<file path="config.mk">
export PLATFORM = asap7
export DESIGN_NAME = counter_arbiter_flat
export DESIGN_NICKNAME = d
export VERILOG_FILES = /design/src/rtl/counter_arbiter_if.sv /design/src/rtl/counter_arbiter.sv /design/src/flat_wrapper.sv
export SDC_FILE = /design/constraint.sdc
export NUM_CORES = 1
export LEC_CHECK = 0
export ABC_CLOCK_PERIOD_IN_PS = 223
export BUFFER_PORTS_ARGS = -buffer_cell BUFx2_ASAP7_75t_R
export CAP_MARGIN = 10
export CORE_MARGIN = 3
export CORE_UTILIZATION = 35
export CORNER = BC
export CTS_BUF_LIST = BUFx16f_ASAP7_75t_R
export DETAILED_ROUTE_END_ITERATION = 7
export GPL_ROUTABILITY_DRIVEN = 1
export PLACE_DENSITY = 0.67
export SETUP_SLACK_MARGIN = 2.0
export SYNTH_ARGS = -nofsm -noshare
export SYNTH_HDL_FRONTEND = slang
export SYNTH_SLANG_ARGS = --single-unit
</file>
<file path="constraint.sdc">
# times in ps, capacitances in fF
create_clock -name clk -period 223 [get_ports clk]
set_clock_uncertainty 10 [all_clocks]
set_input_delay 44.6 -clock clk [delete_from_list [all_inputs] [get_ports clk]]
set_output_delay 44.6 -clock clk [all_outputs]
set_load 0.5 [all_outputs]
</file>
<file path="src/rtl/counter_arbiter_if.sv">
// counter_arbiter_if -- request/grant bundle between requesters and the
// shared counter arbiter.
//   req    per-requester run request, held until done or abandon
//   limit  packed per-requester terminal values, requester i at [i*N +: N]
//   hold   freezes the running count
//   gnt    one-hot grant of the shared counter
//   done   one-cycle completion pulse to the granted requester
//   busy   a run is in progress
//   count  current shared counter value
// master = requester side, slave = arbiter side.
interface counter_arbiter_if #(
   parameter int N    = 8,
   parameter int NREQ = 4
) ();
   logic [NREQ-1:0]   req;
   logic [NREQ*N-1:0] limit;
   logic              hold;
   logic [NREQ-1:0]   gnt;
   logic [NREQ-1:0]   done;
   logic              busy;
   logic [N-1:0]      count;

   modport master (
      output req, limit, hold,
      input  gnt, done, busy, count
   );

   modport slave (
      input  req, limit, hold,
      output gnt, done, busy, count
   );
endinterface

</file>
<file path="src/rtl/counter_arbiter.sv">
// counter_arbiter -- shares one up-counter among NREQ requesters. A granted
// requester gets a counting run from 0 up to its limit (sampled at grant);
// completion pulses done, dropping req abandons the run.
// Ports:
//   clk  sole clock, rising edge
//   rst  synchronous active-high reset
//   bus  counter_arbiter_if.slave (req, limit, hold in; gnt, done, busy, count out)
// Build option: define COUNTER_ARBITER_FIXED_PRIO_EN for fixed priority
// (lowest index wins); default is round-robin.
//
// state | meaning
// IDLE  | no run; grants the next requester on any req
// RUN   | counter owned by gnt; counts to captured limit unless held
module counter_arbiter #(
   parameter int N    = 8,
   parameter int NREQ = 4
) (
   input logic              clk,
   input logic              rst,
   counter_arbiter_if.slave bus
);
   localparam int IW = (NREQ > 1) ? $clog2(NREQ) : 1;

   typedef enum logic {IDLE, RUN} state_t;

   state_t          state_q, state_d;
   logic [NREQ-1:0] gnt_q, gnt_d;
   logic [NREQ-1:0] done_q, done_d;
   logic            busy_q, busy_d;
   logic [N-1:0]    count_q, count_d;
   logic [N-1:0]    lim_q, lim_d;
   logic [IW-1:0]   pick;
   logic [NREQ-1:0] pick_oh;
   logic            abandon;
   logic            at_limit;

`ifndef COUNTER_ARBITER_FIXED_PRIO_EN
   logic [IW-1:0]   last_q, last_d;
`endif

   // Later loop iterations override earlier ones, so each loop runs from
   // lowest to highest priority.
   always_comb begin
      pick = '0;
`ifdef COUNTER_ARBITER_FIXED_PRIO_EN
      for (int i = NREQ - 1; i >= 0; i--) begin
         if (bus.req[i]) pick = IW'(i);
      end
`else
      for (int k = NREQ; k >= 1; k--) begin
         if (bus.req[(int'(last_q) + k) % NREQ]) pick = IW'((int'(last_q) + k) % NREQ);
      end
`endif
   end

   assign pick_oh  = NREQ'(1) << pick;
   assign abandon  = ((bus.req & gnt_q) == '0);
   assign at_limit = (count_q == lim_q);

   always_ff @(posedge clk) begin
      if (rst) begin
         state_q <= IDLE;
         gnt_q   <= '0;
         done_q  <= '0;
         busy_q  <= 1'b0;
         count_q <= '0;
         lim_q   <= '0;
`ifndef COUNTER_ARBITER_FIXED_PRIO_EN
         last_q  <= IW'(NREQ - 1);
`endif
      end else begin
         state_q <= state_d;
         gnt_q   <= gnt_d;
         done_q  <= done_d;
         busy_q  <= busy_d;
         count_q <= count_d;
         lim_q   <= lim_d;
`ifndef COUNTER_ARBITER_FIXED_PRIO_EN
         last_q  <= last_d;
`endif
      end
   end

   always_comb begin
      state_d = state_q;
      case (state_q)
         IDLE:    if (|bus.req) state_d = RUN;
         RUN:     if (abandon || (!bus.hold && at_limit)) state_d = IDLE;
         default: state_d = IDLE;
      endcase
   end

   // Computes the next value of every output register; abandon is tested
   // before completion so it wins when both happen together.
   always_comb begin
      gnt_d   = gnt_q;
      done_d  = '0;
      busy_d  = busy_q;
      count_d = count_q;
      lim_d   = lim_q;
`ifndef COUNTER_ARBITER_FIXED_PRIO_EN
      last_d  = last_q;
`endif
      case (state_q)
         IDLE: begin
            gnt_d  = '0;
            busy_d = 1'b0;
            if (|bus.req) begin
               gnt_d   = pick_oh;
               busy_d  = 1'b1;
               count_d = '0;
               lim_d   = bus.limit[int'(pick) * N +: N];
`ifndef COUNTER_ARBITER_FIXED_PRIO_EN
               last_d  = pick;
`endif
            end
         end
         RUN: begin
            if (abandon) begin
               gnt_d  = '0;
               busy_d = 1'b0;
            end else if (bus.hold) begin
               count_d = count_q;
            end else if (at_limit) begin
               done_d = gnt_q;
               gnt_d  = '0;
               busy_d = 1'b0;
            end else begin
               count_d = count_q + N'(1);
            end
         end
         default: begin
            gnt_d  = '0;
            busy_d = 1'b0;
         end
      endcase
   end

   assign bus.gnt   = gnt_q;
   assign bus.done  = done_q;
   assign bus.busy  = busy_q;
   assign bus.count = count_q;
endmodule
</file>
<file path="src/flat_wrapper.sv">
// flat-port wrapper written by rule: the top's interface ports become plain ports
module counter_arbiter_flat 
#(
   parameter int N    = 8,
   parameter int NREQ = 4
)
  (clk, rst, bus_req, bus_limit, bus_hold, bus_gnt, bus_done, bus_busy, bus_count);
  counter_arbiter_if #(.N(N), .NREQ(NREQ)) bus_i ();
  input logic clk;
  input logic rst;
  input wire logic [$bits(bus_i.req)-1:0] bus_req;
  input wire logic [$bits(bus_i.limit)-1:0] bus_limit;
  input wire logic [$bits(bus_i.hold)-1:0] bus_hold;
  output wire logic [$bits(bus_i.gnt)-1:0] bus_gnt;
  output wire logic [$bits(bus_i.done)-1:0] bus_done;
  output wire logic [$bits(bus_i.busy)-1:0] bus_busy;
  output wire logic [$bits(bus_i.count)-1:0] bus_count;
  assign bus_i.req = bus_req;
  assign bus_i.limit = bus_limit;
  assign bus_i.hold = bus_hold;
  assign bus_gnt = bus_i.gnt;
  assign bus_done = bus_i.done;
  assign bus_busy = bus_i.busy;
  assign bus_count = bus_i.count;
  counter_arbiter #(.N(N), .NREQ(NREQ)) u_core (.clk(clk), .rst(rst), .bus(bus_i));
endmodule
</file>
==> results.md, run 1 <==
Yosys:
- In this run, synthesis produced a sequential element count of 28.
- In the post-synthesis netlist, the biggest area contributors are DFFHQNx1_ASAP7_75t_R (32%), OA211x2_ASAP7_75t_R (8.7%), AO21x1_ASAP7_75t_R (7.2%), NOR2x1_ASAP7_75t_R (6.2%), AOI211x1_ASAP7_75t_R (4.8%).
- Of all cell types, the one taking the most synthesized area is DFFHQNx1_ASAP7_75t_R.
- The post-synthesis cell count is 197.
- The number of unique standard cell types used by synthesis is 32.
- The portion of synthesized cell area occupied by the leading cell type is 32.0%.
- Averaged over all synthesized cells, the footprint is 0.130 µm².
- The portion of the post-synthesis area used by sequential elements is 32.0%.
- The summed instance area of the synthesized netlist is 25.5 µm².
- The total nets after synthesis is 236.
- For this run, the number of Yosys warnings is 1.

Global routing:
- Across every metal layer, demand over resource in global routing totals 3.48%.
- The number of global-route vias before repair is 1,800.
- The total overflow reported by the global router is 0.
- Entering global routing, the biggest net connects 19 pins.
- The wire length of the first global-routing pass is 939 µm.

Place:
- After detailed placement, the design holds a cell count of 309.
- Input and output buffers added on the ports amount to 55.
- The congestion estimate from routability-driven global placement came to 0.518.
- The HPWL reported at the end of detailed placement is 531 µm.

Power:
- The internal cell power is 428 µW.
- The power density relative to cell area is 18,400 nW/µm².
- The analysis attributes to cell leakage a power of 0.0188 µW.
- The clock network is responsible for 32.9% of the overall power.
- The largest voltage drop on the vdd net is 4080 µV.
- The combinational group share of total power is 28.4%.
- Net switching is 27.4% of the power.
- For this design the total switching power over the nets is 162 µW.
- The sequential power share is 38.6%.

Clocking:
- The clock root buffer is BUFx16f_ASAP7_75t_R.
- The number of buffers created by CTS is 3.
- Clock-pin slew was measured on the worst setup and hold paths at 11 ps.
- TritonCTS built the clock tree.
- Counting along the longest clock path gives a buffer depth of 2.
- The latest clock arrival within the worst-skew pair is 30 ps.
- The clock drives 28 sinks.
- The number of levels in the clock H-tree is 1.
- The hold buffer count at cts is 0.

Setup path:
- The required arrival time at the worst endpoint is 240 ps.
- The kind of end point of the critical path is a register.
- The cell depth of the worst flop-to-flop path is 6.
- STA classifies the critical path startpoint as a register.
- The worst register-to-register path begins at u_core.last_q[0].
- The capture instance of the worst register-to-register path is u_core.lim_q[7].
- The reg-to-reg setup timing slack is 15 ps.
- The critical path is of the register to register type.
- The endpoint arrival time on the critical path is 225 ps.
- The largest fanout on the critical path is 12.

Finish:
- The count of non-filler cells in the finished layout is 316.
- Compared with the post-synthesis result, the final layout area differs by 25.6%.
- The net count of the finished layout is 296.
- The area occupied by registers is 8.16 µm².
- The combined area of the multi-input logic cells is 15.0 µm².
- The top cell types in the final layout, fill and taps aside, are BUFx2_ASAP7_75t_R (55), DFFHQNx1_ASAP7_75t_R (28), INVx1_ASAP7_75t_R (24).
- The share of final-layout standard cells stronger than drive strength 1 is 44.5%.
- The number of inserted filler cells in the final layout is 371.
- The most frequent standard cell in the layout excluding fill and tap cells is BUFx2_ASAP7_75t_R.
- The number of antenna diodes in the final layout is 0.

Timing:
- On the final layout, the worst hold slack is 23.2 ps.
- For the pin with the worst max-slew slack, the measured transition is 47.8 ps.
- The final-report setup violation count is 0.
- Setup repair after global routing left no endpoint under its margin.
- The achievable clock frequency is 4800 MHz.
- The number of max-slew violations in the final report is 0.
- In the finished design, the share of the clock period the worst path needs comes to 93.4%.
- Headroom to the max-slew limit came out at 85.1%.
- The number of endpoints with negative hold slack in the final report is 0.
- The smallest clock period supported by the final layout is computed as 208 ps.

Outcome:
- The flow ran to the end, and the final reports show no timing, DRC or antenna violations.

Die:
- Once the floorplan was initialized, standard cells occupied 37.2% of the core.
- In this run the vertical extent of the chip is 14.5 µm.
- The overall die width is 14.5 µm.
- The number of rows in the core area is 30.
- 56 I/O pins were placed.
- The die covers 211 µm².
- The area of the placeable core is 68.7 µm².

Detailed routing:
- The routed wire length on M3 is 236 µm.
- The detail-routed net length per standard cell is 1.94 µm.
- The detail route stage leaves a number of antenna-violating nets equal to 0.
- In the final routing, the length of wire on M2 measures 223 µm.
- The post-detailed-route DRC marker count is 0.
- The iteration-0 DRC count of the detailed router is 63.
- The routed length on M4 is 110 µm.
- Detailed routing inserted a total of 1,969 vias.
- The average vias per placed instance is 6.23.
- Summed over all layers, the routed wires come to 612 µm.
- The first-pass iteration count of the detailed router is 3.

Hold path:
- The startpoint identified for the worst hold timing path is bus_limit[26].
- The type of the tightest min-delay check is input pin to register.
- For hold timing, the worst endpoint is u_core.lim_q[2].
- Counting instances, the worst hold path has a depth of 3.

Flow run:
- The count of max-cap constraint violations is 0.
[through the flow]
stage	TNS [ps]	cell area, µm²	utilization (%)	worst slack [ps]	total power (µW)
after floorplan	0	25.5	-	11.4	370
after CTS	0	31.7	46.2	5.45	586
after detailed placement	-2.28	30.7	44.7	-1.17	395
after global routing	0	32.0	46.7	10.8	607
after global placement	-0.0146	30.7	44.7	-0.0146	394
final	0	32.0	46.7	14.8	589
[cells in the mapped netlist, drive strengths merged]
master,number
DFFHQN,28
INV,24
AO21,21
OA211,19
NOR2,18
BUF,11
NAND2,10
AND3,8
XNOR2,8
AOI211,7
AOI21,6
AO222,5
OA21,5
AO32,4
AND2,3
OR2,3
OR3,3
AND4,2
AOI221,2
AOI22,2
OAI21,2
OR4,2
AO22,1
NAND3,1
NOR3,1
OR5,1
[state kept, by name, indices dropped and copies added (netlist names)]
name and flops:
u_core.bus.count 8, u_core.state_q 1, u_core.bus.gnt 4, u_core.bus.busy 1, u_core.bus.done 4, u_core.lim_q 8
u_core.last_q 2
[logic make-up (layout without fill, tap and decap cells)]
kind of cell	Yosys count	after routing	synth area share, %
flops	28	28	32.0
buf+inv	35	94	9.09
xor+xnor	8	8	5.09
compound gates	74	74	34.9
simple gates	52	52	19.0
[worst max-delay path, stage by stage (launching register included)]
cell and delay (ps):
DFFHQNx1_ASAP7_75t_R 55, NAND2x1_ASAP7_75t_R 8, OA211x2_ASAP7_75t_R 38, BUFx3_ASAP7_75t_R 22, OA211x2_ASAP7_75t_R 24, AO21x1_ASAP7_75t_R 16
AO222x2_ASAP7_75t_R 30
[worst max path at each step]
stage,slack [ps],start,cells after the start,end
finish,15,u_core.last_q[0],6,u_core.lim_q[7]
global route,11,u_core.last_q[0],6,u_core.lim_q[6]
CTS,5,u_core.last_q[0],5,u_core.lim_q[4]
detailed placement,-1,bus_req[1],6,u_core.lim_q[1]
global placement,-0.01,bus_req[1],6,u_core.lim_q[6]
floorplan,11,u_core.last_q[0],5,u_core.lim_q[0]
[layer usage]
metal  track usage, %  share of wire (%)
M3               5.39                 39
M4               3.20                 18
M5               1.72                6.7
M2               7.06                 36
M7                  0                  0
M6                  0                  0
[final cells by class]
| type | count | area share, % |
|---|---|---|
| Clock inverter | 1 | 0.182 |
| Inverter | 24 | 3.28 |
| Tap cell | 60 | 5.46 |
| Timing Repair Buffer | 66 | 15.7 |
| Multi-Input combinational cell | 134 | 46.9 |
| Clock buffer | 3 | 3.00 |
| Sequential cell | 28 | 25.5 |
[timing repair]
item / CTS / global route
setup endpoints to repair: 0 / 7
setup buffers: 0 / 3
gates resized for setup: 0 / 0
hold endpoints to repair: 0 / 0
[power groups by stage]
stage	registers (µW)	logic [µW]	clock network, µW
after floorplan	231	139	0
after detailed placement	233	162	0
final	228	168	194
after CTS	228	162	196
after global placement	233	161	0
after global routing	229	176	202
(Power assumes the default switching activity.)
==> run 2, diff against run 1 <==
Settings changed: RECOVER_POWER from default to 50.
==> results.md, run 2 (synthesized netlist as in run 1, its figures left out) <==
Detailed routing:
- The average vias per placed instance is 6.21 (-0.41%).
- The detail-routed net length per standard cell is 1.93 µm (-0.16%).
- The first-pass iteration count of the detailed router is 3 (unchanged).
- The iteration-0 DRC count of the detailed router was 64 (+1.6%).
- The total detailed-routing wirelength is 611 µm (-0.16%).
- The post-detailed-route DRC marker count is 0 (unchanged).
- The total via count after detailed routing is 1,961 (-0.41%).
- The remaining number of nets flagged by the antenna check after routing is 0 (unchanged).

Finish:
- The antenna cell count is 0 (unchanged).
- The area occupied by registers is 8.16 µm² (unchanged).
- The share of final-layout standard cells stronger than drive strength 1 is 44.5% (unchanged).
- The area added between synthesis and finish is 25.4%.
- The number of inserted filler cells in the final layout came to 371 (unchanged).
- The final design utilization is 46.6% (-0.064 points).
- The net count of the finished layout is 296 (unchanged).
- The combined area of the multi-input logic cells is 15.0 µm² (unchanged).
- The finished layout cell area came to 32.0 µm² (-0.14%).
- The most frequent standard cell in the layout excluding fill and tap cells is BUFx2_ASAP7_75t_R.
- In the layout the commonest cells are BUFx2_ASAP7_75t_R (58), DFFHQNx1_ASAP7_75t_R (28), INVx1_ASAP7_75t_R (24).

Die:
- The overall die width came to 14.5 µm (unchanged).
- The die area is 211 µm² (unchanged).
- The starting density of the core is 37.2% (unchanged).
- The number of rows in the core area came to 30 (unchanged).
- The area of the placeable core came to 68.7 µm² (unchanged).
- The count of pins on the block boundary is 56 (unchanged).
- The overall die height is 14.5 µm (unchanged).

Place:
- The HPWL reported at the end of detailed placement is 531 µm (unchanged).
- The pre-CTS worst setup slack is -1.17 ps (unchanged).
- The weighted congestion at the end of routability-driven global placement was 0.518 (unchanged).
- The post-detailed-placement cell area is 30.7 µm² (unchanged).
- The quantity of I/O buffers inserted on ports is 55 (unchanged).

Setup path:
- The largest stage delay on the critical path is 55 ps (about the same).
- The type of the worst setup path is register to register.
- The endpoint arrival time on the critical path is 225 ps (about the same).
- The largest individual stage delay along the critical path comes from the cell DFFHQNx1_ASAP7_75t_R.
- The required arrival time at the worst endpoint is 240 ps (about the same).
- The kind of cell with the highest combined delay on the critical path is compound AO/OA/AOI/OAI gates.
- The worst setup path is launched from a register.
- The largest fanout on the critical path is 12 (unchanged).
- The signal on the critical path passes through NAND2x1 -> OA211x2 -> BUFx3 -> OA211x2 -> AO21x1 -> AO222x2.
- In this design, the critical path's most frequently occurring cell is OA211x2_ASAP7_75t_R.
- The total buffers and inverters traversed by the critical path came to 1 (unchanged).
- The reg-to-reg setup timing slack came to 15 ps (about the same).
- The kind of end point of the critical path is a register.

Clocking:
- The clock root buffer is BUFx16f_ASAP7_75t_R.
- The latest clock arrival within the worst-skew pair is 30 ps (about the same).
- TritonCTS built the clock tree.
- The TritonCTS sink count is 28 (unchanged).
- The setup fix buffers added after clock tree synthesis was 0 (unchanged).
- The clock transition at the register clock pins on the worst setup and hold paths after CTS is 11 ps (about the same).
- The number of levels in the clock H-tree is 1 (unchanged).
- The hold buffer count at cts is 0 (unchanged).
- The number of gates resized after CTS is 0 (unchanged).
- The number of buffers created by CTS is 3 (unchanged).
- The maximum buffer depth of the clock tree was 2 (unchanged).

Timing:
- The worst slew slack as a fraction of its limit came to 85.1% (unchanged).
- The final hold slack is 23.2 ps (+0.000300 ps).
- The final-report setup violation count is 0 (unchanged).
- The number of endpoints with negative hold slack in the final report is 0 (unchanged).
- The final critical-path required period was 208 ps (+0.0672 ps).
- The achievable clock frequency is 4800 MHz (about the same).
- The number of max-slew violations in the final report is 0 (unchanged).
- Setup repair after global routing left no endpoint under its margin.
- The actual slew at the worst max-slew pin came to 47.8 ps (unchanged).
- The setup slack of the critical path after layout is 14.7 ps (-0.0672 ps).
- The period utilization is 93.4% (about the same).

Global routing:
- The number of global-route vias before repair was 1,800 (unchanged).
- The global routing usage summed across all routing layers is 3.48% (unchanged).
- The pin count of the biggest net entering global routing is 19 (unchanged).
- The wire length of the first global-routing pass was 939 µm (unchanged).
- The total overflow reported by the global router came to 0 (unchanged).

Power:
- The largest voltage drop on the vdd net is 4060 µV (-0.29%).
- The power density relative to cell area is 18,400 nW/µm² (about the same).
- The leakage power figure is 0.0186 µW (-0.67%).

Outcome:
- The flow ran to the end, and the final reports show no timing, DRC or antenna violations.

Hold path:
- The path class of the tightest hold or removal check is input pin to register.

Flow run:
- The count of max-cap constraint violations is 0 (unchanged).
run 2: power breakdown:
group | internal, µW | switching [µW]
sequential | 213 | 14.9
combinational | 90.0 | 77.0
clock | 125 | 69.3
run 2: routing by layer:
layer	track usage [%]	wire, µm	up-vias
M4	3.20	110	26
M7	0	0	-
M3	5.39	236	112
M2	7.06	223	997
M5	1.72	41	0
M1	-	-	826
M6	0	0	0
run 2: layout make-up:
class	count	area share [%]
sequential	28	25.5
timing repair buffer	66	15.6
inverter	24	3.28
tap	60	5.47
clock inverter	1	0.182
clock buffer	3	3.01
multi-input combinational	134	47.0
run 2: per-stage QoR:
step,power [µW],TNS (ps),std cells
CTS,586,0,313
detailed placement,395,-2.28,309
floorplan,370,0,197
global route,606,0,316
finish,589,0,316
global placement,394,-0.0146,309
run 2: final timing paths:
check	to	cells past startpoint	start
max reg2reg	u_core.lim_q[7]	6	u_core.last_q[0]
min reg2reg	u_core.bus.done[3]	1	u_core.bus.gnt[3]
max	u_core.lim_q[7]	6	u_core.last_q[0]
min	u_core.lim_q[2]	3	bus_limit[26]
run 2: tightest hold or removal path: stages:
cell	delay (ps)
BUFx2_ASAP7_75t_R	11
AOI211x1_ASAP7_75t_R	10
AOI211x1_ASAP7_75t_R	8
==> run 3, diff against run 2 <==
Settings changed: ABC_CLOCK_PERIOD_IN_PS 223 to 200.
Clock period 223 ps to 200 ps, I/O delays scaled along.
==> results.md, run 3 (synthesized netlist as in run 1, its figures left out) <==
Detailed routing:
- The remaining number of nets flagged by the antenna check after routing is 0 (unchanged).
- The detail-routed net length per standard cell is 1.97 µm (+1.7%).
- The post-detailed-route DRC marker count is 0 (unchanged).
- The total detailed-routing wirelength is 645 µm (+5.6%).
- The iteration-0 DRC count of the detailed router is 63 (-1.6%).
- The first-pass iteration count of the detailed router is 3 (unchanged).
- The average vias per placed instance is 6.28 (+1.2%).
- The total via count after detailed routing came to 2,059 (+5.0%).

Finish:
- The antenna cell count is 0 (unchanged).
- The combined area of the multi-input logic cells came to 15.1 µm² (+0.19%).
- The library cell used most frequently in the layout, excluding fill and tap cells, is BUFx2_ASAP7_75t_R.
- The final design utilization came to 48.6% (+2.0 points).
- The area occupied by registers came to 8.18 µm² (+0.18%).
- The share of final-layout standard cells stronger than drive strength 1 came to 48.1% (+3.6 points).
- The net count of the finished layout is 308 (+4.1%).
- The number of inserted filler cells in the final layout is 371 (unchanged).
- The area added between synthesis and finish is 30.7%.
- The top cell types in the final layout, fill and taps aside, are BUFx2_ASAP7_75t_R (58), DFFHQNx1_ASAP7_75t_R (27), INVx1_ASAP7_75t_R (24).

Setup path:
- The largest fanout on the critical path came to 8 (-4).
- The total buffers and inverters traversed by the critical path is 1 (unchanged).
- The critical path goes through XNOR2x2 -> AND4x2 -> AOI221x1 -> BUFx6f -> OR3x1 -> AOI21x1.
- The beginning of the worst register-to-register path is u_core.bus.count[1].
- The worst setup path is of the register to register kind.
- STA classifies the critical path endpoint as a register.
- The largest stage delay on the critical path is 47 ps (-8 ps).
- The slowest library cell on the worst path is DFFHQNx1_ASAP7_75t_R.
- The endpoint arrival time on the critical path is 202 ps (-22 ps).
- The reg-to-reg setup timing slack is 6 ps (-8 ps).
- The cell depth of the worst flop-to-flop path is 6 (unchanged).
- The endpoint identified for the worst register-to-register timing path is u_core.bus.count[0].
- The required arrival time at the worst endpoint came to 209 ps (-31 ps).
- The kind of cell with the highest combined delay on the critical path is simple AND/OR/NAND/NOR gates.
- STA classifies the critical path startpoint as a register.

Power:
- The largest voltage drop on the vdd net is 5110 µV (+26%).
- The overall power of the completed layout is 677 µW (+15%).
- The switching power is 187 µW (+16%).
- The sequential power share is 37.4% (-1.3 points).
- The switching share of total power is 27.6% (+0.19 points).
- The leakage power figure is 0.0204 µW (+9.4%).
- The combinational group share of total power was 30.1% (+1.7 points).
- The portion of total power attributed to the clock network is 32.5% (-0.4 points).
- The internal cell power is 490 µW (+15%).
- The power density relative to cell area was 20,300 nW/µm² (+10%).

Timing:
- The final hold slack is 19.2 ps (-4.00 ps).
- The period utilization was 96.9% (+3.5 points).
- The number of endpoints with negative hold slack in the final report was 0 (unchanged).
- The actual slew at the worst max-slew pin is 46.7 ps (-1.09 ps).
- The achievable clock frequency is 5160 MHz (+7.5%).
- The final-report setup violation count came to 0 (unchanged).
- Setup repair after global routing left no endpoint under its margin.
- The number of max-slew violations in the final report is 0 (unchanged).
- The final critical-path required period is 194 ps (-14.6 ps).
- The worst slew slack as a fraction of its limit is 85.4% (+0.34 points).

Die:
- The die area was 211 µm² (unchanged).
- The overall die width came to 14.5 µm (unchanged).
- The number of rows in the core area is 30 (unchanged).
- The overall die height is 14.5 µm (unchanged).
- The area of the placeable core is 68.7 µm² (unchanged).
- The count of pins on the block boundary is 56 (unchanged).
- The starting density of the core is 37.2% (unchanged).

Clocking:
- The maximum buffer depth of the clock tree was 2 (unchanged).
- The hold buffer count at cts was 0 (unchanged).
- The TritonCTS clock tree is done.
- The latest clock arrival within the worst-skew pair is 30 ps (about the same).
- The TritonCTS sink count is 28 (unchanged).
- The number of buffers created by CTS is 3 (unchanged).
- The tree is rooted in a BUFx16f_ASAP7_75t_R.
- The clock transition at the register clock pins on the worst setup and hold paths after CTS came to 10 ps (about the same).
- The number of levels in the clock H-tree is 1 (unchanged).

Hold path:
- The worst hold path begins at bus_limit[28].
- The worst hold path belongs to the class input pin to register.
- The worst hold path terminates at u_core.lim_q[4].
- The hold path depth is 3 (unchanged).

Global routing:
- The pin count of the biggest net entering global routing came to 19 (unchanged).
- The number of global-route vias before repair was 1,925 (+6.9%).
- The total overflow reported by the global router came to 0 (unchanged).
- The global routing usage summed across all routing layers is 3.66% (+0.18 points).
- The wire length of the first global-routing pass is 994 µm (+5.9%).

Outcome:
- The run finished with clean final reports.

Place:
- The quantity of I/O buffers inserted on ports is 55 (unchanged).
- The HPWL reported at the end of detailed placement came to 543 µm (+2.3%).
- The weighted congestion at the end of routability-driven global placement is 0.511 (-1.4%).

Flow run:
- The count of max-cap constraint violations is 0 (unchanged).
-- run 3: worst min-delay path: cells and delay by family --
| family | cells | cell delay (ps) |
|---|---|---|
| compound gates | 2 | 18 |
| buf+inv | 1 | 11 |
-- run 3: worst max-delay path by stage --
stage	slack (ps)	depth (start not counted)	endpoint	start
after floorplan	-5	6	u_core.bus.count[7]	u_core.bus.count[4]
after global placement	-6	6	u_core.lim_q[7]	bus_req[3]
after detailed placement	-7	6	u_core.lim_q[5]	bus_req[3]
after CTS	2	6	u_core.bus.count[6]	u_core.bus.count[1]
after global routing	2	6	u_core.bus.count[0]	u_core.lim_q[5]
final	6	6	u_core.bus.count[0]	u_core.bus.count[1]
-- run 3: timing repair --
action	in CTS	in global routing
cloned	1	0
setup buffers	1	4
setup endpoints to repair	1	11
pin swaps	4	4
resized for setup	1	2
-- run 3: power groups by stage --
stage / registers, µW / logic (µW) / clock network, µW
6_report: 253 / 204 / 220
5_1_grt: 254 / 213 / 227
4_1_cts: 254 / 196 / 220
3_5_place_dp: 259 / 194 / 0
3_3_place_gp: 259 / 193 / 0
2_1_floorplan: 258 / 155 / 0
-- run 3: per-layer routing --
metal,wire length (µm),GRT usage (%),up-vias
M1,-,-,850
M2,227,7.05,1066
M3,248,5.91,115
M4,124,3.48,28
M5,44,1.81,0
M6,0,0,0
M7,0,0,-
-- run 3: metrics by stage --
stage / cell area (µm²) / TNS [ps] / cells / setup WS (ps)
after global routing: 33.3 / 0 / 328 / 2.42
after CTS: 33.0 / 0 / 324 / 2.21
after detailed placement: 31.7 / -55.3 / 318 / -6.86
final: 33.3 / 0 / 328 / 6.27
after floorplan: 25.6 / -33.5 / 197 / -5.38
after global placement: 31.7 / -45.0 / 318 / -5.80
-- run 3: area by class of cell --
cell class | instances | area share (%)
multi-input cells | 134 | 45.2
well taps | 60 | 5.25
clock inverters | 1 | 0.219
clock buffers | 3 | 2.89
inverters | 24 | 3.15
flip-flops and latches | 28 | 24.5
repair buffers | 78 | 18.8
